### config.mk
export PLATFORM = ihp-sg13g2
export DESIGN_NAME = spi_slave_tx
export DESIGN_NICKNAME = d
export VERILOG_FILES = /design/src/rtl/spi_slave_tx.sv
export SDC_FILE = /design/constraint.sdc
export NUM_CORES = 1
export LEC_CHECK = 0
export BUFFER_PORTS_ARGS = -buffer_cell sg13g2_buf_4
export CAP_MARGIN = 20
export CELL_PAD_IN_SITES_DETAIL_PLACEMENT = 1
export CELL_PAD_IN_SITES_GLOBAL_PLACEMENT = 1
export CORE_MARGIN = 22
export CORE_UTILIZATION = 53
export CTS_BUF_LIST = sg13g2_buf_16
export CTS_CLUSTER_SIZE = 5
export DETAILED_ROUTE_END_ITERATION = 6
export PLACE_DENSITY_LB_ADDON = 0.25
export SYNTH_ARGS = -nofsm -noshare
export SYNTH_HDL_FRONTEND = slang
export SYNTH_SLANG_ARGS = --single-unit
### constraint.sdc
create_clock -name clk -period 2.1 [get_ports clk]
set_input_delay 0.21 -clock clk [delete_from_list [all_inputs] [get_ports clk]]
set_output_delay 0.21 -clock clk [all_outputs]
set_load 0.005 [all_outputs]
### src/rtl/spi_slave_tx.sv
// SPI slave transmitter: a transmit FIFO feeds a shift register serialised on MISO in any SPI mode.
// Define SPI_SLAVE_TX_UNDERRUN_EN to enable the sticky underrun flag; when undefined it is tied low.
module spi_slave_tx #(
  parameter int DATA_WIDTH = 8,
  parameter int FIFO_DEPTH = 4,
  parameter int CPOL       = 1,
  parameter int CPHA       = 1,
  parameter int MSB_FIRST  = 1
) (
  input  logic                        clk,
  input  logic                        reset_n,
  input  logic [DATA_WIDTH-1:0]       spi_tx_tData,
  input  logic                        spi_tx_tValid,
  output logic                        spi_tx_tReady,
  input  logic                        spi_cs,
  input  logic                        spi_clk,
  output logic                        spi_miso,
  output logic                        spi_miso_oe,
  output logic [$clog2(FIFO_DEPTH):0] fifo_level,
  output logic                        busy,
  output logic                        word_done,
  output logic                        abort,
  output logic                        underrun,
  input  logic                        underrun_clr
);
  localparam int AW = $clog2(FIFO_DEPTH);
  localparam int CW = $clog2(DATA_WIDTH);
  localparam logic [CW-1:0] LAST_BIT = CW'(DATA_WIDTH - 1);
  localparam logic [AW:0] FULL_LEVEL = (AW+1)'(FIFO_DEPTH);
  localparam logic SCK_IDLE = (CPOL != 0);
  localparam logic [0:0] ST_IDLE  = 1'b0;
  localparam logic [0:0] ST_SHIFT = 1'b1;

  logic [2:0]            csSync_q, sckSync_q;
  logic [0:0]            state_q, state_d;
  logic [CW-1:0]         bitCnt_q, bitCnt_d;
  logic [DATA_WIDTH-1:0] shreg_q, shreg_d, src;
  logic                  miso_q, miso_d, first_q, first_d;
  logic                  wordDone_q, wordDone_d, abort_q, abort_d;
  logic [DATA_WIDTH-1:0] mem_q [FIFO_DEPTH];
  logic [AW-1:0]         wrPtr_q, rdPtr_q;
  logic [AW:0]           level_q, level_d;
  logic                  rdy_q;
  logic                  csFall, csRise, sckLead, sckTrail;
  logic                  load, push, pop, fifoEmpty;
  logic [DATA_WIDTH-1:0] loadWord;

  function automatic logic firstBit(input logic [DATA_WIDTH-1:0] w);
    return (MSB_FIRST != 0) ? w[DATA_WIDTH-1] : w[0];
  endfunction

  function automatic logic [DATA_WIDTH-1:0] advance(input logic [DATA_WIDTH-1:0] w);
    return (MSB_FIRST != 0) ? {w[DATA_WIDTH-2:0], 1'b1} : {1'b1, w[DATA_WIDTH-1:1]};
  endfunction

  // Bit 2 of each synchroniser is the delayed copy used only for edge detection.
  always_ff @(posedge clk) begin
    if (!reset_n) begin
      csSync_q  <= 3'b111;
      sckSync_q <= {3{SCK_IDLE}};
    end else begin
      csSync_q  <= {csSync_q[1:0], spi_cs};
      sckSync_q <= {sckSync_q[1:0], spi_clk};
    end
  end

  assign csFall   = !csSync_q[1] && csSync_q[2];
  assign csRise   = csSync_q[1] && !csSync_q[2];
  assign sckLead  = (sckSync_q[1] != SCK_IDLE) && (sckSync_q[2] == SCK_IDLE);
  assign sckTrail = (sckSync_q[1] == SCK_IDLE) && (sckSync_q[2] != SCK_IDLE);

  assign fifoEmpty     = (level_q == '0);
  assign loadWord      = fifoEmpty ? '1 : mem_q[rdPtr_q];
  assign spi_tx_tReady = rdy_q && (level_q != FULL_LEVEL);
  assign push          = spi_tx_tValid && spi_tx_tReady;
  assign pop           = load && !fifoEmpty;

  always_comb begin
    state_d    = state_q;
    bitCnt_d   = bitCnt_q;
    shreg_d    = shreg_q;
    miso_d     = miso_q;
    first_d    = first_q;
    wordDone_d = 1'b0;
    abort_d    = 1'b0;
    load       = 1'b0;
    src        = shreg_q;
    if (state_q == ST_IDLE) begin
      miso_d = 1'b1;
      if (csFall) begin
        state_d  = ST_SHIFT;
        bitCnt_d = '0;
        load     = 1'b1;
        shreg_d  = loadWord;
        first_d  = 1'b1;
        if (CPHA == 0) miso_d = firstBit(loadWord);
      end
    end else begin
      // CS rise outranks a coincident trailing edge, so the word is never reported done.
      if (csRise) begin
        state_d  = ST_IDLE;
        miso_d   = 1'b1;
        bitCnt_d = '0;
        abort_d  = (bitCnt_q != '0);
      end else if (CPHA == 0) begin
        if (sckTrail) begin
          if (bitCnt_q == LAST_BIT) begin
            wordDone_d = 1'b1;
            bitCnt_d   = '0;
            load       = 1'b1;
            shreg_d    = loadWord;
            miso_d     = firstBit(loadWord);
          end else begin
            bitCnt_d = bitCnt_q + 1'b1;
            shreg_d  = advance(shreg_q);
            miso_d   = firstBit(advance(shreg_q));
          end
        end
      end else begin
        if (sckLead) begin
          if (bitCnt_q == '0 && !first_q) begin
            load = 1'b1;
            src  = loadWord;
          end
          first_d = 1'b0;
          miso_d  = firstBit(src);
          shreg_d = advance(src);
        end else if (sckTrail) begin
          if (bitCnt_q == LAST_BIT) begin
            wordDone_d = 1'b1;
            bitCnt_d   = '0;
          end else begin
            bitCnt_d = bitCnt_q + 1'b1;
          end
        end
      end
    end
  end

  always_comb begin
    level_d = level_q;
    if (push && !pop) level_d = level_q + 1'b1;
    else if (pop && !push) level_d = level_q - 1'b1;
  end

  always_ff @(posedge clk) begin
    if (!reset_n) begin
      state_q    <= ST_IDLE;
      bitCnt_q   <= '0;
      shreg_q    <= '1;
      miso_q     <= 1'b1;
      first_q    <= 1'b0;
      wordDone_q <= 1'b0;
      abort_q    <= 1'b0;
      wrPtr_q    <= '0;
      rdPtr_q    <= '0;
      level_q    <= '0;
      rdy_q      <= 1'b0;
    end else begin
      state_q    <= state_d;
      bitCnt_q   <= bitCnt_d;
      shreg_q    <= shreg_d;
      miso_q     <= miso_d;
      first_q    <= first_d;
      wordDone_q <= wordDone_d;
      abort_q    <= abort_d;
      level_q    <= level_d;
      rdy_q      <= 1'b1;
      if (push) wrPtr_q <= wrPtr_q + 1'b1;
      if (pop) rdPtr_q <= rdPtr_q + 1'b1;
    end
  end

  always_ff @(posedge clk) begin
    if (push) mem_q[wrPtr_q] <= spi_tx_tData;
  end

`ifdef SPI_SLAVE_TX_UNDERRUN_EN
  logic underrun_q;
  always_ff @(posedge clk) begin
    if (!reset_n) underrun_q <= 1'b0;
    else if (load && fifoEmpty) underrun_q <= 1'b1;
    else if (underrun_clr) underrun_q <= 1'b0;
  end
  assign underrun = underrun_q;
`else
  logic unusedClr;
  assign unusedClr = underrun_clr;
  assign underrun  = 1'b0;
`endif

  assign spi_miso    = miso_q;
  assign spi_miso_oe = (state_q == ST_SHIFT);
  assign busy        = (state_q == ST_SHIFT);
  assign word_done   = wordDone_q;
  assign abort       = abort_q;
  assign fifo_level  = level_q;
endmodule

==> Word level (Yosys, flattened, before mapping) <==
Memories as Yosys holds them, arrays and structs flattened. A register that Yosys moved wholly into a read port is not among the register bits.
Cells that the tools add are included.
{ "totals": {"reg_bits": 30, "ramBits": 32, "in_bits": 14, "output_inout_bits": 10, "wordCells": 87, "memories": 1} }
{ "op_classes": {"addsub": 5, "n_eq_ne": 6, "muxes": 31, "bitwise": 5, "n_reduce_logical": 26} }
{ "mem_list": {"columns": ["name", "words", "word_bits", "rd", "rd_ports_with_merged_regs", "write_ports", "line_no", "source"], "rows": [
  ["mem_q", 4, 8, 1, 1, 1, "40", "logic [DATA_WIDTH-1:0] mem_q [FIFO_DEPTH];"]
]} }
{ "op_table": {"columns": ["cell", "count"], "rows": [
  ["2-to-1 mux 8 bit", 6],
  ["2-to-1 mux 3 bit", 8],
  ["2-to-1 mux 1 bit", 15],
  ["logical AND 1 bit", 10],
  ["AND reduction 3 bit", 3],
  ["adder 3 x 1 -> 3 bit (second input constant)", 2],
  ["logical NOT 1 bit", 6],
  ["logical NOT 3 bit", 2],
  ["inequality test 3 bit (second input constant)", 2],
  ["NOT 1 bit", 5],
  ["OR reduction 5 bit", 1],
  ["adder 2 x 1 -> 2 bit (second input constant)", 2],
  ["2-to-1 mux 2 bit", 2],
  ["nonzero test 2 bit", 2],
  ["== test 3 bit (second input constant)", 1],
  ["inequality test 3 x 1 -> 1 bit (second input constant)", 1],
  ["nonzero test 3 bit", 1],
  ["OR reduction 3 bit", 1],
  ["subtractor 3 x 1 -> 3 bit (second input constant)", 1],
  ["inequality test 2 x 1 -> 1 bit (second input constant)", 1],
  ["inequality test 2 bit (second input constant)", 1]
]} }

==> Logic depth before layout (Yosys ltp) <==
Gate-level depths: netlist of the first run.
{ "logic_depth": {"depth_word": 10, "depth_mapped": 7, "depth_no_buf": 5} }

==> Least setup slack after synthesis of the first run <==
OpenSTA, ideal clock, no wires.
{ "synth_path": {"path_type": "register to register", "from": "register bitCnt_q[0]", "to": "register level_q[2] (netlist: fifo_level[2])", "setup_ps": 118, "t_arrival_ps": 1126, "required_time_ps": 1982, "slack_ps": 856, "stages_incl_launch_ff": 7, "path_buffers": 1, "synth_period_minus_slack_ps": 1244, "path_cell_list": "dfrbpq_1 > nor4_2 > a21oi_1 > a221oi_1 > buf_2 > mux2_1 > mux2_1"} }
{ "synth_via": {"elab_chain_cells": 10, "elab_cells_between_ends": 12, "cone_classes": "5 x mux; 7 x reduce/logical"} }
{ "synth_lines": {"columns": ["element", "line_no", "source"], "rows": [
  ["start: declaration", "36", "logic [CW-1:0] bitCnt_q, bitCnt_d;"],
  ["start signal: assignment", "161", "bitCnt_q <= bitCnt_d;"],
  ["logical NOT 3 bit *", "121", "if (bitCnt_q == '0 && !first_q) begin"],
  ["logical AND 1 bit *", "121", null],
  ["2-to-1 mux 1 bit *", "121", null],
  ["2-to-1 mux 1 bit *", "120", "if (sckLead) begin"],
  ["2-to-1 mux 1 bit *", "100", "if (csRise) begin"],
  ["2-to-1 mux 1 bit *", "88", "if (state_q == ST_IDLE) begin"],
  ["logical AND 1 bit *", "76", "assign pop = load && !fifoEmpty;"],
  ["logical NOT 1 bit", "142", "if (push && !pop) level_d = level_q + 1'b1;"],
  ["logical AND 1 bit", "142", null],
  ["2-to-1 mux 3 bit or nonzero test 2 bit (tied branches)", null, null],
  ["end signal: assignment", "167", "level_q <= level_d;"],
  ["end: declaration", "42", "logic [AW:0] level_q, level_d;"]
]} }
Mark *: on every way between the ends. The rest lies on a longest branch, timed or not.
A chain may end at the register's enable or synchronous reset.

==> Worst setup path in the final report of the first run <==
{ "layout_path": {"from": "register level_q[1] (netlist: fifo_level[1])", "to": "memory mem_q[1][1]"} }
{ "layout_via": {"elab_chain_cells": 5} }
{ "layout_lines": {"columns": ["element", "line_no", "source"], "rows": [
  ["inequality test 3 bit", "74", "assign spi_tx_tReady = rdy_q && (level_q != FULL_LEVEL);"],
  ["logical AND 1 bit", "74", null],
  ["logical AND 1 bit", "75", "assign push = spi_tx_tValid && spi_tx_tReady;"],
  ["2-to-1 mux 1 bit", "175", "if (push) mem_q[wrPtr_q] <= spi_tx_tData;"],
  ["2-to-1 mux 1 bit (not written as such)", "175", null],
  ["end: declaration", "40", null]
]} }
No other way between the ends.

==> results.md, run 1 <==
* Main synth FF type: dfrbpq_1
* Port Buf Inserts at 21
* Library cells used by synthesis at 29
* Top-area cell type share of the netlist area at 56.8%
* Hold-fix buffers, CTS at 0
* Final slew viol count at 0
* Setup ws final at approximately 0.53 ns
* Main area contributors after synthesis: dfrbpq_1, mux2_1, mux4_1
* First-pass GRT wire length at 15500 µm
* Startpoint Class: flop
* Remaining DRCs at 0
* Row cnt at 26
* Core ar. at 10000 µm²
* Actual slew at the worst max-slew pin at 0.429 ns
* Required time worst endpoint at 2.19 ns
* Combinational family with the most area after synthesis: multiplexers
* DIE AREA at 21300 µm²
* Pwr Total at 3.72 mW
* WL per Instance at ~27 µm
* Ant. Diodes at 0
* Total track usage at 6.69%
* Compound-Gate Fraction of Synth Area at 6.78%
* Mux contribution to synthesized area at 17.4%
* Status: finished with violations
* Layout Area Growth over Synthesis at 27.5%
* RSZ-0062 raised after global routing: false
* Register area share after synthesis at 56.8%
* Initial antenna violation count at 0
* Layout cell share with drive strength beyond 1 at between 10% and 20%
* Routed Antenna Nets at 0
* Chip width at around 150 µm
* Commonest cells after routing, fill and taps aside: dfrbpq_1, tiehi, mux2_1
* Final instance area at between 7000 and 8000 µm²
* Clk buf depth at 2
* Chip height at 146 µm
* Drt total wl at 9890 µm
* Area leader, netlist: dfrbpq_1
* Worst Skew at 0.00838 ns
* Failing checks: fanout limit
* Crit path max fanout at 7
* Hold Path Class: in -> reg
* Setup bufs post-CTS at 0
* Reg area at ~3100 µm²
* TritonCTS clock tree: done
* Worst-path clk slew at 0.02 ns
* Setup TNS at 0 ns
* Fmax at roughly 0.64 GHz
* Shortest period the worst path allows at 1.57 ns
* CP endpoint kind: flop
* Synthesized area per cell at 20.5 µm²
* Clk sinks at 64
* PwrDens at 529 nW/µm²
* Nets@finish at 384
* Lkg Pwr at 199 nW
* Via Count at 2176
* Routability cong. at 0.481
* Post-cts resize count at 0
* Hold Violations, Final at 0
* Post-synthesis simple-gate area fraction at 15.3%
* Seq cells post-synth at 64
* Ports at 24
* TritonCTS Buffers at 17
* Detailed Routing Iterations Pass 1 at 4
* Critical Path AT at 1.66 ns
* Max-slew headroom at between 80 and 90%
* H-tree depth at 4
* Mapped Area at about 5500 µm²
* Clock Latency Late Sink at 0.21 ns
* Max cap viols at 0
* Vias in the first global route at 2289
* Clock Root Buffer: buf_16
* Largest net degree at the start of global routing at 17
* Fillcell total at 572
* Vias per cell at roughly 5.9
* Tap cell count at 0
* Post-DP HPWL at 6790 µm
* Syn Inst Count at 269
* Area after DPL at 6260 µm²
* Fin crit share at 74.9%
* Dpl ws at 0.563 ns
* DRT iter0 DRCs at 138
* Multi-input gate area at 2200 µm²
* Xor/xnor cell area share of the yosys netlist at 0.526%
* Worst Setup Path Type: reg -> reg
* Initial Util at a little under three fifths
* Final setup viols at 0
* Total congestion overflow at 0
* Yosys warnings at 1
* Peak supply drop at 3.81 mV
* Max-fanout violation count at 1
registers in the layout, indices dropped and copies added (netlist names), named ones only:
name / count
bitCnt_q: 3
shreg_q: 8
mem_q: 32
sckSync_q: 3
csSync_q: 3
busy: 1
rdy_q: 1
spi_miso: 1
first_q: 1
rdPtr_q: 2
fifo_level: 3
word_done: 1
abort: 1
wrPtr_q: 2
path summary, 6_finish.rpt:
kind / from / to / slack [ns] / depth (start not counted)
hold reg to reg: sckSync_q[0]$_SDFF_PN1_ / sckSync_q[1]$_SDFF_PN1_ / 0.28 / 1
setup / recovery: fifo_level[1]$_SDFFE_PN0P_ / mem_q[1][1]$_DFFE_PP_ / 0.53 / 6
hold / removal: reset_n / rdy_q$_DFF_P_ / 0.11 / 1
setup reg to reg: fifo_level[1]$_SDFFE_PN0P_ / mem_q[1][1]$_DFFE_PP_ / 0.53 / 6
where the power goes:
group | internal, mW | switching, mW
combinational | 0.140 | 0.112
sequential | 1.81 | 0.0586
clock | 1.16 | 0.428
layer usage:
metal / GRT usage, % / wire, µm
Metal2: 19.0 / 6060
Metal3: 9.03 / 3760
Metal4: 0 / 70
Metal5: 0 / 0
area by class of cell:
class	count	share of cell area (%)
sequential	64	44.6
multi-input combinational	179	31.3
clock buffer	17	11.0
tie	65	6.71
timing repair buffer	34	5.70
inverter	9	0.697
synth_stat cells, types with 3 or more instances:
master / n
and2_1: 3
buf_1: 12
inv_1: 9
a21oi_1: 18
dfrbpq_1: 64
mux4_1: 8
mux2_1: 36
nor2_1: 23
nand3_1: 15
nand2b_1: 15
buf_2: 3
nand3b_1: 3
nor3_1: 8
nand2_1: 14
nor2b_1: 3
a21o_1: 3
o21ai_1: 15
kinds of logic (layout without fill, tap and decap cells):
kind of cell,Yosys count,in the layout
and+or+nand+nor,94,94
DFF,64,64
muxes,44,44
AOI/OAI and AO/OA,39,39
buffers and inverters,24,60
other,2,65
xor gates and xnor gates,2,2
per-stage QoR:
stage / hold slack, ns / utilization [%] / cells
finish: 0.110 / 70.3 / 368
global route: 0.102 / 70.3 / 368
CTS: 0.102 / 70.3 / 368
detailed placement: 0.266 / 62.6 / 351
global placement: 0.253 / 62.6 / 351
floorplan: 0.242 / - / 332
critical path, stage by stage (launching register included):
cell	delay (ns)
dfrbpq_1	0.26
nor2_1	0.09
a21oi_1	0.24
and2_1	0.19
nand3b_1	0.31
buf_2	0.21
mux2_1	0.16
Power figures use the tool's default switching activity.
==> run 2: changes to the inputs <==
Settings changed: CORE_UTILIZATION 53 to 45.
Clock period 2.1 ns to 1.4 ns, I/O delays scaled along.
==> run 2 against run 1 <==
Compared with the run above:
- hold slack got worse by 0.066 ns
- the flow still finishes with violations (fanout limit)
- via count is 1.0% lower
- register-to-register slack worse by 0.37 ns
- maximum frequency up 27%
- first-iteration DRC count decreased by 21%
- utilization down 11 points
==> results.md, run 2 (same netlist as run 1, synthesis figures left out) <==
* Status: finished with violations
* Failing checks: fanout limit
* Clock Root Buffer: buf_16
* Worst Skew at 0.00424 ns (-0.00414 ns)
* Final setup viols at 0 (unchanged)
* Crit path max fanout at 3 (-4)
* RSZ-0062 raised after global routing: false
* Post-cts resize count at 0 (unchanged)
* WL per Instance at 24.8 µm (-7.8%)
* Required time worst endpoint at 1.49 ns (-0.70 ns)
* DIE AREA at 23900 µm² (+12%)
* Final slew viol count at 0 (unchanged)
* Part of the power in registers at 50.2% (-0.2 points)
* Final instance area at 7130 µm² (+1.3%)
* Setup TNS at 0 ns (unchanged)
* Pint at 4.68 mW (+50%)
* Most flops, register: mem_q
* Combinational fraction of design power at 6.8% (about the same)
* Max-fanout violation count at 1 (unchanged)
* Chip width at 155 µm (+6.0%)
* Sw Ratio at 16.1% (-0.037 points)
* Clk sinks at 64 (unchanged)
* H-tree depth at 4 (unchanged)
* TritonCTS Buffers at 17 (unchanged)
* Fin crit share at 88.6% (+14 points)
* Hold Path Class: in -> reg
* Vias per cell at 5.67 (-4.1%)
* Tap cell count at 0 (unchanged)
* Fillcell total at 724 (+27%)
* Routability cong. at 0.465 (-3.2%)
* Remaining DRCs at 0 (unchanged)
* Total track usage at 5.75% (-0.93 points)
* Total congestion overflow at 0 (unchanged)
* Worst Setup Path Type: reg -> reg
* Area after DPL at 6330 µm² (+1.1%)
* Startpoint Class: flop
* Clock power share at 43.0% (+0.2 points)
* TritonCTS clock tree: done
* Largest net degree at the start of global routing at 17 (unchanged)
* Fmax at 0.806 GHz (+27%)
* Clock Latency Late Sink at 0.21 ns (about the same)
* Ports at 24 (unchanged)
* Dpl ws at 0.126 ns (-0.437 ns)
* Psw at 0.896 mW (+50%)
* Nets@finish at 396 (+3.1%)
* DRT iter0 DRCs at 109 (-21%)
* Critical Path AT at 1.33 ns (-0.33 ns)
* Commonest cells after routing, fill and taps aside: dfrbpq_1, tiehi, mux2_1
* Hold-fix buffers, CTS at 0 (unchanged)
* Worst-path clk slew at 0.02 ns (about the same)
* Setup ws final at 0.159 ns (-0.367 ns)
* Layout Area Growth over Synthesis at 29.2%
* Routed Antenna Nets at 0 (unchanged)
* Hold Violations, Final at 0 (unchanged)
* Clk buf depth at 2 (unchanged)
* Peak supply drop at 7.72 mV (+100%)
* Chip height at 155 µm (+6.0%)
* Shortest period the worst path allows at 1.24 ns (-0.333 ns)
* Row cnt at 29 (+12%)
* Actual slew at the worst max-slew pin at 0.288 ns (-0.141 ns)
* Port Buf Inserts at 21 (unchanged)
* Max cap viols at 0 (unchanged)
* Post-DP HPWL at 6750 µm (-0.64%)
* Final core utilization at 58.9% (-11 points)
* Max-slew headroom at 88.5% (+5.6 points)
* Layout cell share with drive strength beyond 1 at 12.1% (+0.69 points)
* Core ar. at 12100 µm² (+21%)
* Detailed Routing Iterations Pass 1 at 4 (unchanged)
* Initial antenna violation count at 0 (unchanged)
* Ant. Diodes at 0 (unchanged)
* Fin Hold WS at 0.0443 ns (-0.0657 ns)
* Vias in the first global route at 2350 (+2.7%)
* First-pass GRT wire length at 15300 µm (-1.6%)
* CP endpoint kind: flop
* Via Count at 2154 (-1.0%)
* Lkg Pwr at 329 nW (+65%)
* Max FFs per register at 32 (unchanged)
* Biggest regs: mem_q: 32 flops, shreg_q: 8 flops
* Initial Util at 45.6% (-9.6 points)
* Drt total wl at 9420 µm (-4.8%)
* PwrDens at 783 nW/µm² (+48%)
[run 2: critical path: stages, from the launching register on]
cell and delay, ns:
dfrbpq_1 0.19, nor2b_1 0.14, nand2_1 0.12, a221oi_1 0.16, buf_2 0.12, buf_1 0.09, mux2_1 0.18, mux2_1 0.13
[run 2: worst paths after layout]
path / from / endpoint / slack, ns / cells after the start
hold reg to reg: sckSync_q[0]$_SDFF_PN1_ / sckSync_q[1]$_SDFF_PN1_ / 0.27 / 1
setup reg to reg: csSync_q[2]$_SDFF_PN1_ / fifo_level[1]$_SDFFE_PN0P_ / 0.16 / 7
hold / removal: reset_n / rdy_q$_DFF_P_ / 0.04 / 1
setup / recovery: csSync_q[2]$_SDFF_PN1_ / fifo_level[1]$_SDFFE_PN0P_ / 0.16 / 7
[run 2: power groups by stage]
stage / clock [mW] / sequential [mW] / combinational [mW]
finish: 2.40 / 2.80 / 0.379
detailed placement: 0 / 2.82 / 0.372
global route: 2.50 / 2.82 / 0.420
floorplan: 0 / 2.79 / 0.276
CTS: 2.43 / 2.80 / 0.379
global placement: 0 / 2.81 / 0.360
[run 2: per-layer routing]
layer / vias up / GRT usage, % / share of wire (%) / routed length [µm]
Metal1: 1159 / - / - / -
Metal4: 3 / 0 / 1.3 / 124
Metal2: 963 / 15.7 / 58 / 5500
Metal3: 29 / 8.26 / 40 / 3780
Metal5: - / 0 / 0.13 / 12
[run 2: repair_timing]
item                                    CTS  global route
hold endpoints to repair                  0             0
setup buffers                             0             3
endpoints found under the setup margin    0             3
[run 2: layout make-up]
type	instances	area (µm²)	area share [%]
Clock buffer	17	771	10.8
Inverter	9	49.0	0.688
Multi-Input combinational cell	179	2200	30.9
Sequential cell	64	3140	44.0
Tie cell	65	472	6.62
Timing Repair Buffer	46	495	6.95
[run 2: metrics by stage]
step	power, mW	cells
floorplan	3.06	332
global placement	3.17	360
detailed placement	3.19	360
CTS	5.61	377
global route	5.74	380
finish	5.58	380
==> run 3: changes to the inputs <==
Settings changed: CORE_UTILIZATION 45 to 46, CTS_BUF_LIST sg13g2_buf_16 to sg13g2_buf_4.
==> run 3 against run 2 <==
Compared with the run above:
- the run still ends with fanout limit unresolved
- clock skew is 0.00085 ns lower
- global-route usage is 0.22 points lower
- sequential power hardly changed
- power is 28% lower
- largest cell class unchanged
- largest power group unchanged
==> results.md, run 3 (same netlist as run 1, synthesis figures left out) <==
* Vias in the first global route at 2277 (-3.1%)
* Layout Area Growth over Synthesis at 20.2%
* Pwr Total at 4.01 mW (-28%)
* Worst hold start: spi_tx_tData[3]
* Drt total wl at 8850 µm (-6.0%)
* Total congestion overflow at 0 (unchanged)
* Row cnt at 28 (-3.4%)
* Dpl ws at 0.104 ns (-0.0214 ns)
* Routed Antenna Nets at 0 (unchanged)
* Ant. Diodes at 0 (unchanged)
* Area after DPL at 6320 µm² (-0.11%)
* Fin crit share at 88.7% (+0.094 points)
* Initial antenna violation count at 0 (unchanged)
* Initial Util at 47.8% (+2.3 points)
* Crit path max fanout at 6 (+3)
* Placed Cells at 359 (-0.28%)
* Worst-path clk slew at 0.04 ns (+0.02 ns)
* Startpoint Class: flop
* Shortest period the worst path allows at 1.24 ns (+0.00131 ns)
* Hold Path Class: in -> reg
* Setup TNS at 0 ns (unchanged)
* Ports at 24 (unchanged)
* Post-cts resize count at 0 (unchanged)
* Critical Path AT at 1.39 ns (+0.06 ns)
* TritonCTS Buffers at 17 (unchanged)
* Peak supply drop at 3.44 mV (-56%)
* Failing checks: fanout limit
* CP startpoint: bitCnt_q[1]$_SDFFE_PN0P_
* Max cap viols at 0 (unchanged)
* Metal3 wire len at 3610 µm (-4.5%)
* Remaining DRCs at 0 (unchanged)
* Final core utilization at 57.5% (-1.4 points)
* TritonCTS clock tree: done
* Reg2Reg Depth at 7 (unchanged)
* Total track usage at 5.54% (-0.22 points)
* Post-DP HPWL at 6730 µm (-0.27%)
* Chip width at 154 µm (-0.78%)
* Max FFs per register at 32 (unchanged)
* Detailed Routing Iterations Pass 1 at 4 (unchanged)
* Chip height at 154 µm (-0.78%)
* Largest net degree at the start of global routing at 17 (unchanged)
* Actual slew at the worst max-slew pin at 0.270 ns (-0.0179 ns)
* Hold Violations, Final at 0 (unchanged)
* Most flops, register: mem_q
* Lkg Pwr at 308 nW (-6.6%)
* Fmax at 0.805 GHz (-0.11%)
* Length of routed wiring on Metal2 at 5150 µm (-6.5%)
* DRT iter0 DRCs at 90 (-17%)
* Setup ws final at 0.158 ns (-0.00131 ns)
* Tap cell count at 0 (unchanged)
* Fillcell total at 718 (-0.83%)
* Routability cong. at 0.473 (+1.6%)
* Final slew viol count at 0 (unchanged)
* DIE AREA at 23600 µm² (-1.6%)
* Biggest regs: mem_q: 32 flops, shreg_q: 8 flops
* Clock Latency Late Sink at 0.28 ns (+0.07 ns)
* Clk sinks at 64 (unchanged)
* PwrDens at 604 nW/µm² (-23%)
* Max-slew headroom at 89.2% (+0.71 points)
* Metal4 wire length at 97 µm (-22%)
* Max-fanout violation count at 1 (unchanged)
* CP endpoint kind: flop
* Via Count at 2133 (-0.97%)
* Flop-to-flop setup slack at 0.16 ns (about the same)
* Fin Hold WS at 0.0609 ns (+0.0165 ns)
* Required time worst endpoint at 1.55 ns (+0.06 ns)
* Commonest cells after routing, fill and taps aside: dfrbpq_1, tiehi, buf_4
* Final Non-Filler Cells at 380 (unchanged)
* Vias per cell at 5.61 (-0.97%)
* Worst Setup Path Type: reg -> reg
* RSZ-0062 raised after global routing: false
* Layout cell share with drive strength beyond 1 at 12.1% (unchanged)
* Final setup viols at 0 (unchanged)
* R2r startpoint: bitCnt_q[1]$_SDFFE_PN0P_
* Worst Skew at 0.00338 ns (-0.000852 ns)
* First-pass GRT wire length at 14500 µm (-5.1%)
* DR top layer: Metal4
* Status: finished with violations
* Core ar. at 11500 µm² (-4.7%)
* WL per Instance at 23.3 µm (-6.0%)
* Final instance area at 6630 µm² (-7.0%)
* Port Buf Inserts at 21 (unchanged)
* Nets@finish at 396 (unchanged)
* Clk buf depth at 2 (unchanged)
* H-tree depth at 4 (unchanged)
* Clock Root Buffer: buf_4
-- run 3: cell count changes in the layout (fill, tap and decap cells not counted), sizes merged --
cell	previous run	this run
buf	63	60
dlygate4sd3	0	3
-- run 3: cell type report --
cell class	count	area, µm²	area share [%]
clock buffer	17	247	3.72
inverter	9	49.0	0.739
multi-input combinational	179	2200	33.2
sequential	64	3140	47.3
tie	65	472	7.12
timing repair buffer	46	523	7.88
-- run 3: report_power, final --
part           switching [mW]  total [mW]  internal [mW]
Sequential             0.0824        2.79           2.71
Combinational           0.160       0.377          0.217
Clock                   0.396       0.836          0.440
-- run 3: metal layers --
layer	global-route usage (%)	vias up
Metal1	-	1157
Metal5	0	-
Metal3	8.23	24
Metal2	14.7	952
Metal4	0	0
-- run 3: critical path, stage by stage (launching register included) --
cell,delay [ns]
dfrbpq_1,0.23
nor4_2,0.23
a21oi_1,0.08
a221oi_1,0.11
buf_2,0.13
buf_1,0.12
nand3_1,0.10
a21oi_1,0.10
-- run 3: worst min-delay path by stage --
stage / end / slack [ns] / depth (start not counted)
6_report: mem_q[1][3]$_DFFE_PP_ / 0.06 / 2
5_1_grt: mem_q[3][7]$_DFFE_PP_ / 0.02 / 2
4_1_cts: sckSync_q[0]$_SDFF_PN1_ / 0.0007 / 2
3_5_place_dp: rdy_q$_DFF_P_ / 0.25 / 1
3_3_place_gp: sckSync_q[1]$_SDFF_PN1_ / 0.25 / 1
2_1_floorplan: rdy_q$_DFF_P_ / 0.17 / 0
-- run 3: timing repair --
item	in CTS	in global routing
setup buffers	0	1
endpoints found under the hold margin	1	2
setup endpoints to repair	0	3
hold buffers	1	2
